<file path="src/rtl/seq_pkg.sv">
// seq_pkg: shared types and constants for the instruction sequencer.
// Holds the FSM state encoding, the opcode values and the opcode classes
// produced by instr_class_decode.
package seq_pkg;

  localparam int OPCODE_W = 4;

  // Opcode values found in ir[INSTR_W-1 -: OPCODE_W]
  localparam logic [OPCODE_W-1:0] OP_NOP   = 4'd0;
  localparam logic [OPCODE_W-1:0] OP_ALU   = 4'd1;
  localparam logic [OPCODE_W-1:0] OP_LOAD  = 4'd2;
  localparam logic [OPCODE_W-1:0] OP_STORE = 4'd3;
  localparam logic [OPCODE_W-1:0] OP_JMP   = 4'd4;
  localparam logic [OPCODE_W-1:0] OP_CMPJ  = 4'd5;
  localparam logic [OPCODE_W-1:0] OP_HALT  = 4'd15;

  typedef enum logic [2:0] {
    S_IDLE   = 3'd0,
    S_FETCH  = 3'd1,
    S_DECODE = 3'd2,
    S_EXEC   = 3'd3,
    S_UPDATE = 3'd4,
    S_HALTED = 3'd5
  } state_t;

  // What the sequencer does with an instruction after DECODE
  typedef enum logic [2:0] {
    CLS_NOP  = 3'd0,  // straight to UPDATE, PC += 1
    CLS_EXEC = 3'd1,  // ALU/LOAD/STORE: run the execute unit first
    CLS_JMP  = 3'd2,  // unconditional relative jump
    CLS_CMPJ = 3'd3,  // jump when cmp_flag is set
    CLS_HALT = 3'd4   // stop until reset
  } op_class_t;

endpackage

</file>
<file path="src/rtl/instr_class_decode.sv">
// instr_class_decode: combinational opcode-to-class mapping.
// Unknown opcodes fall into the NOP class so they simply advance the PC.
module instr_class_decode
  import seq_pkg::*;
(
  input  logic [OPCODE_W-1:0] opcode,
  output op_class_t           op_class
);

  // Map each opcode onto the class that steers the sequencer
  always_comb begin
    op_class = CLS_NOP;
    case (opcode)
      OP_ALU, OP_LOAD, OP_STORE: op_class = CLS_EXEC;
      OP_JMP:                    op_class = CLS_JMP;
      OP_CMPJ:                   op_class = CLS_CMPJ;
      OP_HALT:                   op_class = CLS_HALT;
      default:                   op_class = CLS_NOP;
    endcase
  end

endmodule

</file>
<file path="src/rtl/instr_sequencer.sv">
// instr_sequencer: multi-cycle fetch/decode/execute/update control FSM.
// Drives the PC counter with exactly one command per instruction in UPDATE.
// Optional feature macro SEQ_PERF_CNT_EN adds cycle_cnt / instr_cnt outputs.
//
// Handshakes: imem_req stays high for the whole FETCH state and the fetch
// completes on the first cycle imem_ack is sampled high with imem_req high;
// exec_start is a single-cycle pulse in the first EXEC cycle and the unit
// reports completion by holding exec_done high in any EXEC cycle.
module instr_sequencer
  import seq_pkg::*;
#(
  parameter int ADDR_W  = 11,
  parameter int INSTR_W = 16
) (
  input  logic               clk,
  input  logic               reset,
  input  logic               start,
  output logic               imem_req,
  input  logic               imem_ack,
  input  logic [INSTR_W-1:0] imem_data,
  output logic [INSTR_W-1:0] ir,
  output logic               exec_start,
  input  logic               exec_done,
  input  logic               cmp_flag,
  output logic               pc_enable,
  output logic               next_instr,
  output logic               jump,
  output logic               cmp_jump,
  output logic [ADDR_W-1:0]  jump_offset,
  output logic               busy,
  output logic               halted,
`ifdef SEQ_PERF_CNT_EN
  output logic [31:0]        cycle_cnt,
  output logic [31:0]        instr_cnt,
`endif
  output logic [2:0]         fsm_state
);

  state_t    state;
  state_t    state_next;
  op_class_t op_class;

  instr_class_decode u_decode (
    .opcode   (ir[INSTR_W-1 -: OPCODE_W]),
    .op_class (op_class)
  );

  // State register; reset abandons any fetch or execute in flight
  always_ff @(posedge clk) begin
    if (reset) state <= S_IDLE;
    else       state <= state_next;
  end

  // Next-state logic
  always_comb begin
    state_next = state;
    case (state)
      S_IDLE:   if (start) state_next = S_FETCH;
      S_FETCH:  if (imem_ack) state_next = S_DECODE;
      S_DECODE: begin
        case (op_class)
          CLS_EXEC: state_next = S_EXEC;
          CLS_HALT: state_next = S_HALTED;
          default:  state_next = S_UPDATE;
        endcase
      end
      S_EXEC:   if (exec_done) state_next = S_UPDATE;
      S_UPDATE: state_next = S_FETCH;
      S_HALTED: state_next = S_HALTED;
      default:  state_next = S_IDLE;
    endcase
  end

  // Instruction register loads on the accepted fetch cycle
  always_ff @(posedge clk) begin
    if (reset)                            ir <= '0;
    else if (state == S_FETCH && imem_ack) ir <= imem_data;
  end

  // exec_start is registered so it is high only in the first EXEC cycle
  always_ff @(posedge clk) begin
    if (reset) exec_start <= 1'b0;
    else       exec_start <= (state == S_DECODE) && (state_next == S_EXEC);
  end

  // Outputs decoded from the state register (and ir/cmp_flag in UPDATE)
  always_comb begin
    imem_req   = (state == S_FETCH);
    pc_enable  = (state == S_UPDATE);
    jump       = (state == S_UPDATE) && (op_class == CLS_JMP);
    cmp_jump   = (state == S_UPDATE) && (op_class == CLS_CMPJ) && cmp_flag;
    next_instr = (state == S_UPDATE) && !(op_class == CLS_JMP) &&
                 !((op_class == CLS_CMPJ) && cmp_flag);
    busy       = (state != S_IDLE) && (state != S_HALTED);
    halted     = (state == S_HALTED);
  end

  assign jump_offset = ir[ADDR_W-1:0];
  assign fsm_state   = state;

`ifdef SEQ_PERF_CNT_EN
  // Busy-cycle and retired-instruction counters, free-running modulo 2^32
  always_ff @(posedge clk) begin
    if (reset) begin
      cycle_cnt <= '0;
      instr_cnt <= '0;
    end else begin
      if (busy) cycle_cnt <= cycle_cnt + 32'd1;
      if ((state == S_UPDATE) || (state == S_DECODE && state_next == S_HALTED))
        instr_cnt <= instr_cnt + 32'd1;
    end
  end
`endif

endmodule

</file>
<file path="config.mk">
export PLATFORM = ihp-sg13g2
export DESIGN_NAME = instr_sequencer
export DESIGN_NICKNAME = d
export VERILOG_FILES = /design/src/rtl/seq_pkg.sv /design/src/rtl/instr_class_decode.sv /design/src/rtl/instr_sequencer.sv
export SDC_FILE = /design/constraint.sdc
export NUM_CORES = 1
export LEC_CHECK = 0
export BUFFER_PORTS_ARGS = -buffer_cell sg13g2_buf_2
export CAP_MARGIN = 40
export CORE_MARGIN = 20
export CORE_UTILIZATION = 47
export DETAILED_ROUTE_END_ITERATION = 10
export PLACE_DENSITY = 0.81
export SYNTH_ARGS = -nofsm -noshare
export SYNTH_HDL_FRONTEND = slang
export SYNTH_SLANG_ARGS = --single-unit
export TNS_END_PERCENT = 20
</file>
<file path="constraint.sdc">
create_clock -name clk -period 1 [get_ports clk]
set_input_delay 0.2 -clock clk [delete_from_list [all_inputs] [get_ports clk]]
set_output_delay 0.2 -clock clk [all_outputs]
set_load 0.05 [all_outputs]
</file>
==> impl_metrics.ini, run 1 <==
[placed_design]
place_inst = 206
globalplace.congestion = 0.586
numPortBuffers = 59
dp_hpwl_mm = 3.89

[cts]
cts-root-buf = buf_2
clkLatencyLatePin_ns = 0.19
numCtsBuffers = 5
holdBufCountCts = 0
cts_buffer_depth = 2
clock_sinks = 20
path_clk_slew_ns = 0.06
cts_max_level = 2
cts_tree = done

[worst_setup_path]
crit_fanout = 3
worstPathCellList = nor2b_2 -> nor2b_2 -> nand2_2 -> buf_4 -> nor2_2 -> buf_8
critical_path.max_stage_delay_ns = 0.19
crit_family = simple AND/OR/NAND/NOR gates
worstPathArrival_ns = 0.96
crit_required_ns = 0.80
path_class = flop to primary output
cpMaxStageDelayCell = dfrbpq_2
start_kind = flop
path_buf_inv = 2
setup.worst_path.end_class = primary output
cp_common_cell = nor2b_2

[pwr]
pwr-share-seq_pct = 64.4
switchingPower_uw = 384
power.internal_mw = 1.38
powerDensity_nw_per_um2 = 615
ir_drop_mv = 5.04
p_clk_share_pct = 17.3
power.combinational.fraction_pct = 18.4
p_leak_nw = 81.1
p_total_mw = 1.76
switching_share_pct = 21.8

[routing]
ant_nets = 0
firstDrtPassIters = 4
drc = 0
dr_total_vias = 1049
drt-total-wl_mm = 4.71
wire_per_inst_um = 21.4
via_per_inst = 4.77
drtIter0Drc = 70

[finish]
final-instance-count-excl-fill = 220
final_layout_size_suffix_gt1_share_pct = 39.1
fin_nets = 241
diodes = 0
area_delta_synth_final_pct = 44.5

[synthesis]
synth_warnings = 1
synthTopCellsByArea = dfrbpq_1 49%, a21oi_1 9.1%, nand2b_1 8.7%
yosysUniqueCellTypes = 20
synth_area_per_cell_sq_um = 15.3
synth_seq_cells = 20
syn_area_sq_um = 1980
seq_area_frac_synth_pct = 49.4
synth_top_area_cell = dfrbpq_1
netlist.area_leader.share_pct = 49.4
synthCells = 130
ys_top_cells_by_count = 20 x a21oi_1, 20 x dfrbpq_1, 19 x nand2b_1, 18 x nand2_1, 13 x buf_1
synth-main-ff-cell = dfrbpq_1

[sta]
drv_fanout = 0
max_freq_mhz = 865
worstMarginPinSlew_ns = 0.141
slew_violations = 0
skew_ns = 0.00262
rsz0062_at_grt = true
hold_ws_ns = 0.168
setup_ws_ns = -0.156
timing.final.crit_share_pct = 116
hold_violations = 0
setup_violations = 5
fin_crit_ns = 1.16
worst_slew_margin_rel_pct = 94.4

[floorplanning]
start_util_pct = 51.0
ios = 60
taps = 0
fp.dieW_um = 105
placeableCoreArea_sq_um = 3890
die-area_sq_um = 11000
die_h_um = 105
rows = 16

[grt]
antenna_found_initial = 0
overflow = 0
groute.usage.overall_pct = 6.17
grt_pass1_wl_mm = 7.14
grt_max_degree = 9
grt_pass1_vias = 1083

[hold_path]
hp-class = input port to flop

[run]
drv_cap = 0

[outcome]
status = finished with violations
failed_checks = negative setup slack
## layout by cell type (no fill, tap or decap), types with 2 or more instances in the layout
master and n:
a21o_1 2, a21oi_1 20, a22oi_1 2, buf_1 18, buf_2 58, buf_4 7
buf_8 6, dfrbpq_1 17, dfrbpq_2 3, inv_1 5, nand2_1 17, nand2b_1 19
nor2_1 7, nor2_2 2, nor2b_1 2, nor2b_2 4, nor3_2 3, o21ai_1 2
tiehi 20
## sequential cells by signal, summed over array words and instances (netlist names)
signal,flops
exec_start,1
fsm_state,3
ir,16
## area by class of cell
| cell class | instances | area (sq um) |
|---|---|---|
| clock buffer | 8 | 67.1 |
| fill | 197 | 1030 |
| inverter | 5 | 27.2 |
| multi-input combinational | 86 | 807 |
| sequential | 20 | 985 |
| tie | 20 | 145 |
| timing repair buffer | 81 | 833 |
## power by group through the flow
| stage | clock network, mW | registers, mW | logic (mW) |
|---|---|---|---|
| after floorplan | 0 | 1.20 | 0.171 |
| after global placement | 0 | 1.15 | 0.293 |
| after detailed placement | 0 | 1.15 | 0.300 |
| after CTS | 0.317 | 1.13 | 0.308 |
| after global routing | 0.347 | 1.13 | 0.347 |
| final | 0.304 | 1.13 | 0.323 |
## timing repair
action,4_1_cts,5_1_grt
hold endpoints to repair,0,0
resized for setup,13,14
cloned,0,0
setup buffers,4,2
endpoints found under the setup margin,6,24
pin swaps,1,2
## layer usage
metal,routed length [um],global-route usage (%)
Metal2,2680,17.0
Metal3,1910,8.77
Metal4,129,0
Metal5,0,0
## cells by family (layout without fill, tap and decap cells)
group / Yosys count / in the layout / share of synthesized area, %
and+or+nand+nor: 59 / 59 / 25.4
AOI/OAI and AO/OA: 26 / 26 / 12.4
buffers and inverters: 23 / 94 / 11.6
DFF: 20 / 20 / 49.4
other: 1 / 20 / 0.366
xor gates and xnor gates: 1 / 1 / 0.732
## final timing paths
path         cells past startpoint  slack (ns)     startpoint  endpoint
max                              6       -0.16   fsm_state[2]      jump
min                              3        0.17  imem_data[15]    ir[15]
min reg2reg                      2        0.32         ir[11]    ir[11]
max reg2reg                      7        0.01   fsm_state[2]    ir[10]
## through the flow
step	worst slack [ns]	util [%]	TNS (ns)	instance area, sq um
after global placement	0.0555	66.8	0	2600
after detailed placement	0.0222	66.8	0	2600
final	-0.156	73.6	-0.493	2860
after global routing	-0.220	73.6	-1.24	2860
after floorplan	-0.351	-	-2.45	2160
after CTS	-0.134	71.2	-0.427	2770
## tightest hold or removal path, cell delays in order
cell,delay (ns)
buf_2,0.06
nand2_1,0.03
a21oi_1,0.05
No activity file was read; power rests on OpenSTA's default activity.
==> inputs of run 2 (changes only) <==
Settings changed: MAX_ROUTING_LAYER set to Metal4.
==> impl_metrics.ini, run 2 (synthesis gave the netlist of run 1 again) <==
[finish]
fin_nets = 241
final_layout_size_suffix_gt1_share_pct = 39.1
area_delta_synth_final_pct = 44.5
largest_reg_flops = 16
regMostFlops = ir
multi_input_area_sq_um = 807
diodes = 0
ff_latch_area_sq_um = 985
final_common_cell = buf_2
final-instance-count-excl-fill = 220
fillCellCount = 197
most-common-layout-cells = 58 x buf_2, 20 x a21oi_1, 20 x tiehi

[floorplanning]
start_util_pct = 51.0
taps = 0
placeableCoreArea_sq_um = 3890
die-area_sq_um = 11000
die_h_um = 105
fp.dieW_um = 105
ios = 60
rows = 16

[cts]
numCtsBuffers = 5
cts_buffer_depth = 2
clock_sinks = 20
cts_tree = done
holdBufCountCts = 0
path_clk_slew_ns = 0.06
cts-root-buf = buf_2
cts_max_level = 2
clkLatencyLatePin_ns = 0.19

[routing]
ant_nets = 0
firstDrtPassIters = 4
dr_wl_metal4_um = 80
wire_per_inst_um = 21.4
wl_metal3_mm = 1.91
via_per_inst = 4.75
drt-total-wl_mm = 4.72
drtIter0Drc = 58
dr_total_vias = 1044
drc = 0
wl_metal2_mm = 2.72

[worst_setup_path]
crit_fanout = 3
path_class = flop to primary output
crit_required_ns = 0.80
worstPathArrival_ns = 0.96
start_kind = flop
setup.worst_path.end_class = primary output

[pwr]
powerDensity_nw_per_um2 = 615
p_leak_nw = 81.1
ir_drop_mv = 5.05

[sta]
fin_tns_setup_ns = -0.490
hold_ws_ns = 0.168
drv_fanout = 0
skew_ns = 0.00264
setup_ws_ns = -0.157
worstMarginPinSlew_ns = 0.141
worst_slew_margin_rel_pct = 94.4
setup_violations = 5
fin_crit_ns = 1.16
timing.final.crit_share_pct = 116
max_freq_mhz = 865
slew_violations = 0
rsz0062_at_grt = true
hold_violations = 0

[grt]
grt_pass1_wl_mm = 7.19
overflow = 0
grt_pass1_vias = 1084
groute.usage.overall_pct = 8.62
antenna_found_initial = 0
grt_max_degree = 9

[placed_design]
place_inst = 206
dp_hpwl_mm = 3.89
numPortBuffers = 59
globalplace.congestion = 0.733

[outcome]
failed_checks = negative setup slack
status = finished with violations

[hold_path]
hp-class = input port to flop

[run]
drv_cap = 0
==> run 2: path summary, 6_finish.rpt <==
check,startpoint,end,slack [ns],cells past startpoint
worst max-delay path,fsm_state[2],jump,-0.16,6
worst min-delay path,imem_data[15],ir[15],0.17,3
worst max register to register,fsm_state[2],ir[10],0.01,7
worst min register to register,ir[11],ir[11],0.32,2
==> run 2: worst max-delay path: stages (launching register included) <==
cell and delay [ns]:
dfrbpq_2 0.19, nor2b_2 0.10, nor2b_2 0.14, nand2_2 0.08
buf_4 0.09, nor2_2 0.06, buf_8 0.10
==> run 2: cell type report <==
| type | instances | share of cell area, % |
|---|---|---|
| Clock buffer | 8 | 2.34 |
| Tie cell | 20 | 5.07 |
| Sequential cell | 20 | 34.4 |
| Timing Repair Buffer | 81 | 29.1 |
| Multi-Input combinational cell | 86 | 28.2 |
| Inverter | 5 | 0.950 |
==> run 2: metal layers <==
layer | up-vias | track usage, % | part of all wire (%)
Metal5 | - | - | 0
Metal4 | 0 | 0 | 1.7
Metal3 | 18 | 8.77 | 41
Metal2 | 446 | 17.0 | 58
Metal1 | 580 | - | -
==> run 2: report_power, final <==
part / internal [mW] / switching (mW)
Combinational: 0.126 / 0.198
Sequential: 1.12 / 0.0155
Clock: 0.133 / 0.171
==> run 2: what timing repair did <==
item	in CTS	in global routing
setup buffers	4	2
resized for setup	13	14
pin swaps	1	2
setup endpoints to repair	6	24
==> run 2: metrics by stage <==
step / utilization (%) / worst slack [ns] / area [sq um] / power, mW
final: 73.6 / -0.157 / 2860 / 1.76
after global routing: 73.6 / -0.220 / 2860 / 1.83
after CTS: 71.2 / -0.134 / 2770 / 1.76
after detailed placement: 66.8 / 0.0222 / 2600 / 1.45
after global placement: 66.8 / 0.0555 / 2600 / 1.44
after floorplan: - / -0.351 / 2160 / 1.37
==> inputs of run 3 (changes only) <==
Settings changed: CELL_PAD_IN_SITES_DETAIL_PLACEMENT set to 0, CELL_PAD_IN_SITES_GLOBAL_PLACEMENT set to 1, CORE_UTILIZATION 47 to 35, PLACE_DENSITY 0.81 to not set, PLACE_DENSITY_LB_ADDON set to 0.1.
==> impl_metrics.ini, run 3 (synthesis gave the netlist of run 1 again) <==
[outcome]
status = finished with violations
failed_checks = negative setup slack

[routing]
wl_metal2_mm = 2.51
dr_wl_metal4_um = 30
via_per_inst = 4.75
ant_nets = 0
drtIter0Drc = 40
firstDrtPassIters = 4
dr_total_vias = 1022
wire_per_inst_um = 20.8
drc = 0
wl_metal3_mm = 1.93
drt-total-wl_mm = 4.46

[floorplanning]
taps = 0
ios = 60
die_h_um = 115
die-area_sq_um = 13300
rows = 19
placeableCoreArea_sq_um = 5380
fp.dieW_um = 115
start_util_pct = 36.9

[finish]
most-common-layout-cells = 57 x buf_2, 20 x a21oi_1, 20 x tiehi
final_common_cell = buf_2
area_delta_synth_final_pct = 42.9
regMostFlops = ir
multi_input_area_sq_um = 797
design_area_sq_um = 2830
final-instance-count-excl-fill = 215
largest_reg_flops = 16
ff_latch_area_sq_um = 987
final_layout_size_suffix_gt1_share_pct = 39.1
fillCellCount = 338
fin_nets = 236
diodes = 0

[pwr]
p_leak_nw = 172
ir_drop_mv = 7.87
pwr-share-seq_pct = 61.3
power.internal_mw = 1.46
switchingPower_uw = 395
p_clk_share_pct = 21.8
power.combinational.fraction_pct = 16.9
powerDensity_nw_per_um2 = 656
p_total_mw = 1.86
switching_share_pct = 21.2

[hold_path]
whs_path_depth = 2
hp-class = input port to flop

[run]
drv_cap = 0

[sta]
skew_ns = 0.00182
setup_ws_ns = -0.158
hold_ws_ns = 0.165
timing.final.crit_share_pct = 116
drv_fanout = 0
rsz0062_at_grt = true
max_freq_mhz = 863
hold_violations = 0
worst_slew_margin_rel_pct = 93.6
slew_violations = 0
setup_violations = 4
worstMarginPinSlew_ns = 0.162
fin_crit_ns = 1.16

[worst_setup_path]
path_buf_inv = 1
critical_path.max_stage_delay_ns = 0.19
crit_fanout = 3
r2r_cells = 6
setup.worst_path.end_class = primary output
path_depth = 5
cp_common_cell = nor2b_2
path_class = flop to primary output
rrSetupSlack_ns = 0.05
crit_family = simple AND/OR/NAND/NOR gates
start_kind = flop
worstPathArrival_ns = 0.96
worstPathCellList = nor2b_2 -> nor2b_2 -> nand2_2 -> nor3_2 -> buf_8
crit_required_ns = 0.80
cpMaxStageDelayCell = dfrbpq_2

[placed_design]
dp_hpwl_mm = 3.59
numPortBuffers = 59
place_inst = 204
globalplace.congestion = 0.679
dpl-instance-area_sq_um = 2590

[cts]
clkLatencyLatePin_ns = 0.19
path_clk_slew_ns = 0.04
cts_tree = done
clock_sinks = 20
numCtsBuffers = 5
cts_max_level = 2
holdBufCountCts = 0
cts-root-buf = buf_4
cts_buffer_depth = 2

[grt]
grt_pass1_wl_mm = 6.85
antenna_found_initial = 0
grt_max_degree = 9
overflow = 0
grt_pass1_vias = 1138
groute.usage.overall_pct = 6.56
run 3: cell types whose count changed in the layout (fill, tap and decap cells not counted):
cell	previous run	this run
nor2b_1	2	4
buf_8	6	7
nor2_2	2	1
nor2_1	7	8
buf_1	18	13
dfrbpq_1	17	16
nor2b_2	4	2
buf_2	58	57
dfrbpq_2	3	4
run 3: metal layers:
metal   vias to the layer above  part of all wire [%]  track usage (%)
Metal5                        -                     0                -
Metal3                        8                    43             7.35
Metal4                        0                  0.67                0
Metal2                      443                    56             12.1
Metal1                      571                     -                -
run 3: path summary, 6_finish.rpt:
kind / endpoint / start
max: cmp_jump / fsm_state[2]
min: ir[10] / reset
max reg2reg: ir[4] / fsm_state[1]
min reg2reg: ir[11] / ir[11]
run 3: power groups by stage:
| stage | clock network (mW) | logic [mW] | registers [mW] |
|---|---|---|---|
| floorplan | 0 | 0.171 | 1.20 |
| global placement | 0 | 0.294 | 1.15 |
| detailed placement | 0 | 0.296 | 1.15 |
| CTS | 0.421 | 0.301 | 1.14 |
| global route | 0.447 | 0.337 | 1.14 |
| finish | 0.405 | 0.315 | 1.14 |
run 3: area by class of cell:
class,instances,share of cell area (%)
sequential,20,34.8
multi-input combinational,86,28.1
timing repair buffer,76,27.7
tie,20,5.12
clock buffer,8,3.33
inverter,5,0.960
run 3: timing repair:
item | in CTS | in global routing
gates cloned | 0 | 0
setup buffers | 2 | 2
setup endpoints to repair | 6 | 21
pin swaps | 1 | 1
gates resized for setup | 8 | 14
run 3: through the flow:
stage	util, %	worst slack [ns]	setup TNS (ns)
floorplan	-	-0.351	-2.45
global placement	48.1	0.0367	0
detailed placement	48.1	0.0204	0
CTS	51.2	-0.120	-0.366
global route	52.7	-0.209	-0.787
finish	52.7	-0.158	-0.334
